<file path="src/rtl/led_pattern_sequencer.sv">
// led_pattern_sequencer
//   Drives four LEDs with one of four selectable patterns. A prescaler divides clk down
//   to the step rate, and a debounced push-button selects the next pattern mode.
//
// Parameters
//   TICK_DIV   clock cycles per pattern step (>= 2)
//   DB_CYCLES  consecutive stable synchronized samples needed to accept a button change (>= 1)
//
// Ports
//   clk        rising-edge clock
//   rst        asynchronous active-low reset
//   en         step enable; when low the prescaler phase and pattern are frozen
//   btn        raw asynchronous mode button, active-high
//   led1..led4 pattern bits 0..3 (registered)
//   mode       current pattern mode: 0 ALL_BLINK, 1 CHASE, 2 BOUNCE, 3 COUNT (registered)
//   step_tick  one-cycle pulse, high in the cycle a new stepped pattern first appears

module led_pattern_sequencer #(
    parameter int unsigned TICK_DIV  = 8,
    parameter int unsigned DB_CYCLES = 4
) (
    input  logic       clk,
    input  logic       rst,
    input  logic       en,
    input  logic       btn,
    output logic       led1,
    output logic       led2,
    output logic       led3,
    output logic       led4,
    output logic [1:0] mode,
    output logic       step_tick
);

    localparam int unsigned CW = $clog2(TICK_DIV);
    localparam int unsigned DW = (DB_CYCLES > 1) ? $clog2(DB_CYCLES) : 1;

    localparam logic [CW-1:0] CNT_MAX = CW'(TICK_DIV - 1);
    localparam logic [DW-1:0] DB_MAX  = DW'(DB_CYCLES - 1);

    typedef enum logic {
        DirUp,
        DirDown
    } dir_t;

    // State
    logic [1:0]    sync_q;
    logic          db_level_q;
    logic [DW-1:0] db_cnt_q;
    logic [1:0]    mode_q;
    logic [CW-1:0] cnt_q;
    logic [3:0]    pat_q;
    dir_t          dir_q;
    logic          step_tick_q;

    // Next-state helpers
    logic       sb;
    logic       press;
    logic [1:0] mode_next;
    logic       pat_onehot;
    logic [3:0] step_pat;
    dir_t       step_dir;
    logic [3:0] init_pat;

    assign sb        = sync_q[1];
    // A press is the edge on which the debounced level is accepted as 0 -> 1.
    assign press     = (sb != db_level_q) && (db_cnt_q == DB_MAX) && sb;
    assign mode_next = mode_q + 2'd1;
    assign pat_onehot = (pat_q != 4'b0000) && ((pat_q & (pat_q - 4'd1)) == 4'b0000);

    // Pattern produced by one step in the current mode.
    always_comb begin
        step_pat = pat_q;
        step_dir = dir_q;
        case (mode_q)
            2'd0: step_pat = ~pat_q;
            2'd1: step_pat = pat_onehot ? {pat_q[2:0], pat_q[3]} : 4'b0001;
            2'd2: begin
                // Ends are handled explicitly so the bounce never stalls or repeats an end.
                if (!pat_onehot) begin
                    step_pat = 4'b0001;
                end else if (pat_q == 4'b1000) begin
                    step_pat = 4'b0100;
                end else if (pat_q == 4'b0001) begin
                    step_pat = 4'b0010;
                end else if (dir_q == DirUp) begin
                    step_pat = pat_q << 1;
                end else begin
                    step_pat = pat_q >> 1;
                end
                if (step_pat == 4'b1000) begin
                    step_dir = DirDown;
                end else if (step_pat == 4'b0001) begin
                    step_dir = DirUp;
                end
            end
            default: step_pat = pat_q + 4'd1;
        endcase
    end

    // Initial pattern of the mode being entered on a press.
    always_comb begin
        init_pat = 4'b0000;
        case (mode_next)
            2'd1, 2'd2: init_pat = 4'b0001;
            default:    init_pat = 4'b0000;
        endcase
    end

    always_ff @(posedge clk or negedge rst) begin
        if (!rst) begin
            sync_q      <= 2'b00;
            db_level_q  <= 1'b0;
            db_cnt_q    <= '0;
            mode_q      <= 2'd0;
            cnt_q       <= '0;
            pat_q       <= 4'b0000;
            dir_q       <= DirUp;
            step_tick_q <= 1'b0;
        end else begin
            sync_q <= {sync_q[0], btn};

            // Debouncer: count consecutive samples that disagree with the accepted level.
            if (sb == db_level_q) begin
                db_cnt_q <= '0;
            end else if (db_cnt_q == DB_MAX) begin
                db_level_q <= sb;
                db_cnt_q   <= '0;
            end else begin
                db_cnt_q <= db_cnt_q + 1'b1;
            end

            // A press wins over a coincident step and restarts the step phase.
            if (press) begin
                mode_q      <= mode_next;
                cnt_q       <= '0;
                step_tick_q <= 1'b0;
                pat_q       <= init_pat;
                dir_q       <= DirUp;
            end else if (en) begin
                if (cnt_q == CNT_MAX) begin
                    cnt_q       <= '0;
                    pat_q       <= step_pat;
                    dir_q       <= step_dir;
                    step_tick_q <= 1'b1;
                end else begin
                    cnt_q       <= cnt_q + 1'b1;
                    step_tick_q <= 1'b0;
                end
            end else begin
                step_tick_q <= 1'b0;
            end
        end
    end

    assign led1      = pat_q[0];
    assign led2      = pat_q[1];
    assign led3      = pat_q[2];
    assign led4      = pat_q[3];
    assign mode      = mode_q;
    assign step_tick = step_tick_q;

endmodule

</file>
<file path="config.mk">
export PLATFORM = asap7
export DESIGN_NAME = led_pattern_sequencer
export DESIGN_NICKNAME = d
export VERILOG_FILES = /design/src/rtl/led_pattern_sequencer.sv
export SDC_FILE = /design/constraint.sdc
export NUM_CORES = 1
export LEC_CHECK = 0
export ABC_AREA = 1
export BUFFER_PORTS_ARGS = -buffer_cell BUFx2_ASAP7_75t_R
export CELL_PAD_IN_SITES_DETAIL_PLACEMENT = 2
export CELL_PAD_IN_SITES_GLOBAL_PLACEMENT = 2
export CORE_UTILIZATION = 39
export CORNER = TC
export DETAILED_ROUTE_END_ITERATION = 6
export PLACE_DENSITY_LB_ADDON = 0.1
export SLEW_MARGIN = 40
export SYNTH_ARGS = -nofsm -noshare
export SYNTH_HDL_FRONTEND = slang
export SYNTH_SLANG_ARGS = --single-unit
</file>
<file path="constraint.sdc">
# times in ps, capacitances in fF
create_clock -name clk -period 240 [get_ports clk]
set_input_delay 24 -clock clk [delete_from_list [all_inputs] [get_ports clk]]
set_output_delay 24 -clock clk [all_outputs]
set_load 3 [all_outputs]
</file>
After elaboration in Yosys (flattened, before gate mapping)
Index checks and enable logic that the tools add are counted.
{"block": "op_classes", "addsub": 5, "multipliers": 0, "div_mod_pow": 0, "order_cmp": 0, "eq_ne": 12, "shifts": 0, "muxes": 25, "n_bitwise": 3, "reduce_logical": 14}
{"op": "4-bit 2-to-1 mux", "n": 9}
{"op": "4-bit case mux with 3 select lines", "n": 1}
{"op": "1-bit 2-to-1 mux", "n": 10}
{"op": "3-bit 2-to-1 mux", "n": 3}
{"op": "4-bit by 1-bit == test with 1-bit output (second input constant)", "n": 2}
{"op": "4-bit == test (second input constant)", "n": 2}
{"op": "2-bit == test (second input constant)", "n": 3}
{"op": "2-bit nonzero test", "n": 3}
{"op": "2-bit by 1-bit adder with 2-bit output (second input constant)", "n": 2}
{"op": "4-bit by 1-bit adder with 4-bit output (second input constant)", "n": 1}
{"op": "4-bit AND", "n": 1}
{"op": "2-bit by 1-bit == test with 1-bit output (second input constant)", "n": 2}
{"op": "4-bit logical NOT", "n": 1}
{"op": "2-bit 2-to-1 mux", "n": 2}
{"op": "4-bit NOT", "n": 1}
{"op": "2-bit AND reduction", "n": 2}
{"op": "4-bit AND reduction", "n": 1}
{"op": "4-bit nonzero test", "n": 1}
{"op": "4-bit by 1-bit subtractor with 4-bit output (second input constant)", "n": 1}
{"op": "3-bit by 1-bit adder with 3-bit output (second input constant)", "n": 1}
{"op": "3-bit == test (second input constant)", "n": 1}
{"op": "1-bit logical AND", "n": 3}
{"op": "3-bit nonzero test", "n": 1}
{"op": "2-bit logical NOT", "n": 1}
{"op": "other kinds (4)", "n": 4}
{"block": "word_totals", "register_bits": 16, "latchBits": 0, "ramBits": 0, "romBits": 0, "inputBits": 4, "elab_cells": 67, "memories": 0}

Logic depth before layout (Yosys ltp)
Gate-level depths: netlist (run 1).
{"block": "depth", "word_depth": 13, "depth_mapped": 9, "mapped_depth_nobuf": 8}

Least setup slack after synthesis (run 1)
OpenSTA, ideal clock, no wires.
{"block": "synth_path", "kind": "register to register", "startpoint": "register db_cnt_q[0]", "endpoint": "register pat_q[0]", "setup_ps": 21.9, "arrival_ps": 197.6, "path_slack_ps": 20.5, "path_stages_with_launch": 9, "path_buffers": 1, "cell_sequence": "DFFASRHQNx1 -> NOR2x2 -> AND3x2 -> BUFx6f -> NOR2x2 -> INVx4 -> NAND2x2 -> OAI21x1 -> NAND2x2"}
{"block": "synth_via", "elab_chain_cells": 5}
{"item": "from (decl)", "line_no": "48", "text": "logic [DW-1:0] db_cnt_q;"}
{"item": "from (signal assigned)", "line_no": "129", "text": "db_cnt_q <= db_cnt_q + 1'b1;"}
{"item": "2-bit == test *", "line_no": "66", "text": "assign press = (sb != db_level_q) && (db_cnt_q == DB_MAX) && sb;"}
{"item": "1-bit logical AND * (2 in series)", "line_no": "66"}
{"item": "2-bit nonzero test (no source line)"}
{"item": "2-bit AND reduction (no source line)"}
{"item": "to (signal assigned)", "line_no": "137", "text": "pat_q <= init_pat;"}
{"item": "to (signal assigned)", "line_no": "142", "text": "pat_q <= step_pat;"}
{"item": "to (decl)", "line_no": "51", "text": "logic [3:0] pat_q;"}
Mark *: on every way between the ends. The rest lies on a longest branch, timed or not.
A chain may end at the register's enable or synchronous reset.

Worst setup path in the final report (run 1)
{"block": "layout_path", "startpoint": "register cnt_q[0]", "endpoint": "register pat_q[0]"}
{"block": "layout_via", "elab_chain_cells": 3}
{"item": "from (decl)", "line_no": "50", "text": "logic [CW-1:0] cnt_q;"}
{"item": "from (signal assigned)", "line_no": "146", "text": "cnt_q <= cnt_q + 1'b1;"}
{"item": "3-bit == test", "line_no": "140", "text": "if (cnt_q == CNT_MAX) begin"}
{"item": "2-bit nonzero test (no source line)"}
{"item": "2-bit AND reduction (no source line)"}
Every way passes these cells.

==> impl_metrics.ini, run 1 <==
[detailed_routing]
route.detailed.drc = 0
wl_m3_um = 178
drtAntennaViolNets = 0
wl_m4_um = 12
post_drt_via_cell_ratio = 5.27
finalWirelength_um = 333
first_iter_violations = 8
vias = 1128
wl_m2_um = 135
wl_per_cell_um = 1.56
drt-pass1-iter-count = 2

[critical_path]
crit_type = register to register
worstSetupEndpointType = register
worstPathArrival_ps = 259
ff2ff_path_depth = 8
crit_fanout = 4
start_kind = register
r2r-end = pat_q[0]
r2r_start = cnt_q[0]
r2r_slack_ps = 9
worstPathRequired_ps = 268

[global_routing]
grt_start_max_net_pins = 17
globalRouteOverflowTotal = 0
grtUsageTotal_pct = 5.89
grt_pass1_vias = 1168
grt_pass1_wl_um = 548

[floorplanning]
core_sq_um = 42.3
initial_core_util_pct = 39.9
die_area_sq_um = 73.7
fp-row-count = 24
pin_count = 11
die_w_um = 8.59
dieHeight_um = 8.59

[synthesis]
ys.flop_type = DFFASRHQNx1
async_reset_ff_share_pct = 100
synth_area_per_cell_sq_um = 0.131
synth_warnings = 1
syn_inst = 129
synth-seq-area-share_pct = 35.9
synthDistinctLibCells = 26
syn-cell-area_sq_um = 16.9
ys_ff_latch = 16

[placed_design]
numPortBuffers = 10
dp_hpwl_um = 280
gp_congestion = 0.496
place_area_sq_um = 19.6
post-place-ws_ps = 5.61
post-place-cells = 204

[clock_network]
clk-insertion-delay-late_ps = 45
htree_levels = 1
clk_path_buf_depth = 2
clk_pin_slew_worst_paths_ps = 30
cts.sinks = 16
cts_tree = built
cts_buffers = 3
postCtsResizedCells = 0
cts-root-buf = BUFx2

[sta]
setup_violations = 0
tightest_slew_ps = 76.4
slew_headroom_pct = 76.1
slew_violations = 0
fin_ws_ps = 9.40
skew_ps = 3.39
hold_violations = 0
fin_crit_ps = 231
finalCritPeriodShare_pct = 96.1
fmax_mhz = 4340

[final_layout]
areaGrowthSynthToFinish_pct = 20.9
stdcell_area_sq_um = 20.4
drive_gt1_share_pct = 31.3
final_cell_mix = 21 x NAND2x1, 18 x INVx1, 17 x BUFx2
instances_no_fill = 214
fin_nets = 171
n_fill_cell = 308
diodes = 0
final_common_cell = NAND2x1

[hold_path]
hold_depth = 3
min_to = sync_q[0]
hp-start = btn
hold_path_class = input port to register

[pwr]
ir_drop_mv = 3.55
p_leak_nw = 13.5
powerDensity_nw_per_um2 = 28100

[job]
cap_viol_max_count = 0

[status]
status = complete, no violations
power breakdown:
| part | internal (mW) | switching (mW) |
|---|---|---|
| Clock | 0.0268 | 0.0263 |
| Sequential | 0.113 | 0.0401 |
| Combinational | 0.157 | 0.212 |
metal layers:
| layer | GRT usage [%] | up-vias | part of all wire [%] |
|---|---|---|---|
| M7 | 0 | - | 0 |
| M6 | 0 | 0 | 0 |
| M1 | - | 449 | - |
| M5 | 1.49 | 0 | 2.1 |
| M4 | 1.54 | 6 | 3.6 |
| M2 | 12.7 | 650 | 41 |
| M3 | 12.6 | 23 | 53 |
cell usage after synthesis, types with 3 or more instances:
library cell  count  area share (%)
OR3x1             3             1.6
NOR2x1           12             6.2
XOR2x2            3             2.8
AO21x1            6             3.1
NAND2x2           7             6.0
OAI21x1           8             5.5
OA21x2            3             1.8
DFFASRHQNx1      16              36
INVx1            18             4.7
AOI21x1           6             4.1
NAND2x1          21              11
BUFx6f            4             3.4
AND3x1            4             2.1
sequential cells by signal, indices dropped and copies added, names as in the netlist:
| signal | flops |
|---|---|
| mode | 2 |
| dir_q | 1 |
| step_tick | 1 |
| db_cnt_q | 2 |
| pat_q | 4 |
| sync_q | 2 |
| db_level_q | 1 |
| cnt_q | 3 |
logic make-up (layout without fill, tap and decap cells):
| logic type | count (synthesis) | after routing | synth area share, % |
|---|---|---|---|
| AND/OR/NAND/NOR | 52 | 52 | 30.1 |
| buffers and inverters | 29 | 51 | 11.9 |
| AO/OA/AOI/OAI | 26 | 26 | 17.1 |
| flip-flops | 16 | 16 | 35.9 |
| XOR/XNOR | 5 | 5 | 4.83 |
| other | 1 | 16 | 0.259 |
per-stage QoR:
stage	power (mW)	util (%)	hold WS, ps	TNS [ps]
after floorplan	0.470	-	2.84	0
after global placement	0.514	46.2	29.4	0
after detailed placement	0.521	46.2	30.1	0
after CTS	0.576	47.9	8.76	0
after global routing	0.601	48.3	7.46	-1.98
final	0.574	48.3	10.3	0
worst max-delay path: stages, from the launching register on:
cell and delay, ps:
DFFASRHQNx1 74, INVx1 19, AND3x1 32, NAND2x1 16, NOR2x2 22, INVx4 12, NAND2x2 11, OAI21x1 16
NAND2x2 11
worst max-delay path by stage:
stage	start	end	slack, ps	cells past startpoint
2_1_floorplan	db_cnt_q[0]	pat_q[0]	21	8
3_3_place_gp	pat_q[1]	pat_q[3]	9	6
3_5_place_dp	pat_q[1]	pat_q[3]	6	6
4_1_cts	pat_q[1]	led2	2	3
5_1_grt	cnt_q[0]	pat_q[0]	-2	8
6_report	cnt_q[0]	pat_q[0]	9	8
layout make-up:
class | instances | area (sq um) | area share, %
clock buffer | 4 | 0.394 | 1.93
tie | 16 | 0.700 | 3.42
multi-input combinational | 83 | 8.79 | 43.0
tap | 48 | 1.40 | 6.85
inverter | 23 | 1.20 | 5.85
timing repair buffer | 24 | 1.90 | 9.27
sequential | 16 | 6.07 | 29.7
what timing repair did:
action / CTS / global route
setup buffers: 0 / 2
setup endpoints to repair: 0 / 3
hold endpoints to repair: 17 / 0
hold buffers: 4 / 0
Note: power is estimated with default switching activity, not from simulation.
==> run 2, diff against run 1 <==
--- a/config.mk
+++ b/config.mk
@@ -6,13 +6,14 @@
 export NUM_CORES = 1
 export LEC_CHECK = 0
 export ABC_AREA = 1
-export BUFFER_PORTS_ARGS = -buffer_cell BUFx2_ASAP7_75t_R
+export BUFFER_PORTS_ARGS = -buffer_cell BUFx4_ASAP7_75t_R
 export CELL_PAD_IN_SITES_DETAIL_PLACEMENT = 2
 export CELL_PAD_IN_SITES_GLOBAL_PLACEMENT = 2
 export CORE_UTILIZATION = 39
 export CORNER = TC
 export DETAILED_ROUTE_END_ITERATION = 6
 export PLACE_DENSITY_LB_ADDON = 0.1
+export RECOVER_POWER = 50
 export SLEW_MARGIN = 40
 export SYNTH_ARGS = -nofsm -noshare
 export SYNTH_HDL_FRONTEND = slang
==> impl_metrics.ini, run 2 (synthesized netlist as in run 1, its figures left out) <==
[status]
status = complete, no violations

[clock_network]
clk_path_buf_depth = 2
htree_levels = 1
cts_tree = built
postCtsResizedCells = 0
cts-root-buf = BUFx2
cts.sinks = 16
clk-insertion-delay-late_ps = 46
clk_pin_slew_worst_paths_ps = 31
cts_buffers = 3

[detailed_routing]
drt-pass1-iter-count = 2
wl_per_cell_um = 1.58
drtAntennaViolNets = 0
route.detailed.drc = 0
wl_m3_um = 176
first_iter_violations = 16
finalWirelength_um = 337
top_layer_used = M5
vias = 1135
post_drt_via_cell_ratio = 5.33
wl_m2_um = 137
wl_m4_um = 16

[critical_path]
crit_type = register to register
startpoint = cnt_q[0]
crit_fanout = 4
r2r_slack_ps = 8
r2r_start = cnt_q[0]
ff2ff_path_depth = 8
worstSetupEndpointType = register
crit_end = pat_q[0]
worstPathArrival_ps = 260
worstPathRequired_ps = 269
start_kind = register
r2r-end = pat_q[0]

[global_routing]
globalRouteOverflowTotal = 0
grt_pass1_wl_um = 552
grt_start_max_net_pins = 17
grt_pass1_vias = 1160
grtUsageTotal_pct = 6.06

[final_layout]
areaGrowthSynthToFinish_pct = 22.1
fin_util_pct = 48.8
diodes = 0
final_cell_mix = 21 x NAND2x1, 18 x INVx1, 16 x DFFASRHQNx1, 16 x TIEHIx1, 12 x NOR2x1
reg.largest.list = pat_q (4), cnt_q (3)
largest_reg_flops = 4
fin_nets = 170
stdcell_area_sq_um = 20.6
final_common_cell = NAND2x1
drive_gt1_share_pct = 30.9
n_fill_cell = 315
seq_area_sq_um = 6.07
regMostFlops = pat_q
multiInputGateArea_sq_um = 8.79

[placed_design]
gp_congestion = 0.484
numPortBuffers = 10
place_area_sq_um = 19.9
dp_hpwl_um = 276

[sta]
slew_violations = 0
hold_violations = 0
setup_violations = 0
setup_tns_ps = 0
rsz0062_at_grt = no
worst_hold_slack_ps = 15.3
tightest_slew_ps = 77.8
skew_ps = 3.93
finalCritPeriodShare_pct = 96.5
fmax_mhz = 4320
fin_crit_ps = 232
slew_headroom_pct = 75.7

[pwr]
p_total_uw = 583
powerDensity_nw_per_um2 = 28200
p_leak_nw = 14.0
ir_drop_mv = 3.94

[floorplanning]
fp-row-count = 24
core_sq_um = 42.3
initial_core_util_pct = 39.9
pin_count = 11
die_area_sq_um = 73.7
die_w_um = 8.59
dieHeight_um = 8.59

[job]
cap_viol_max_count = 0

[hold_path]
hold_path_class = input port to register
run 2: through the flow:
step	setup slack, ps	instances
detailed placement	6.34	204
global placement	9.00	204
finish	8.42	213
floorplan	20.5	144
global route	0.229	213
CTS	6.98	213
run 2: critical path, cell delays in order (launching register included):
cell	delay, ps
DFFASRHQNx1	75
INVx1	19
AND3x1	31
NAND2x1	16
NOR2x2	21
INVx4	12
NAND2x2	11
OAI21x1	16
NAND2x2	11
run 2: power breakdown:
part / switching [mW] / total [mW] / internal (mW)
clock network: 0.0271 / 0.0539 / 0.0268
logic: 0.214 / 0.378 / 0.164
registers: 0.0380 / 0.151 / 0.112
total: 0.279 / 0.583 / 0.304
run 2: how the worst min path moves through the flow:
stage                  end  cells past startpoint  start
4_1_cts          sync_q[0]                      3    btn
3_5_place_dp   db_cnt_q[0]                      1    rst
6_report         sync_q[0]                      3    btn
3_3_place_gp   db_cnt_q[0]                      1    rst
2_1_floorplan     cnt_q[0]                      0    rst
5_1_grt          sync_q[0]                      3    btn
run 2: repair_timing:
item                                    in CTS  in global routing
setup buffers                                1                  0
hold buffers                                 4                  0
endpoints found under the setup margin       1                  0
endpoints found under the hold margin       17                  0
run 2: layout make-up:
class / instances / share of cell area (%)
inverters: 23 / 5.79
flip-flops and latches: 16 / 29.4
repair buffers: 23 / 10.2
clock buffers: 4 / 1.91
well taps: 48 / 6.78
tie cells: 16 / 3.39
multi-input cells: 83 / 42.6
run 2: per-layer routing:
metal  global-route usage (%)  vias to the layer above
M5                       2.18                        0
M7                          0                        -
M1                          -                      448
M2                       13.0                      645
M3                       12.5                       33
M4                       1.59                        9
M6                          0                        0
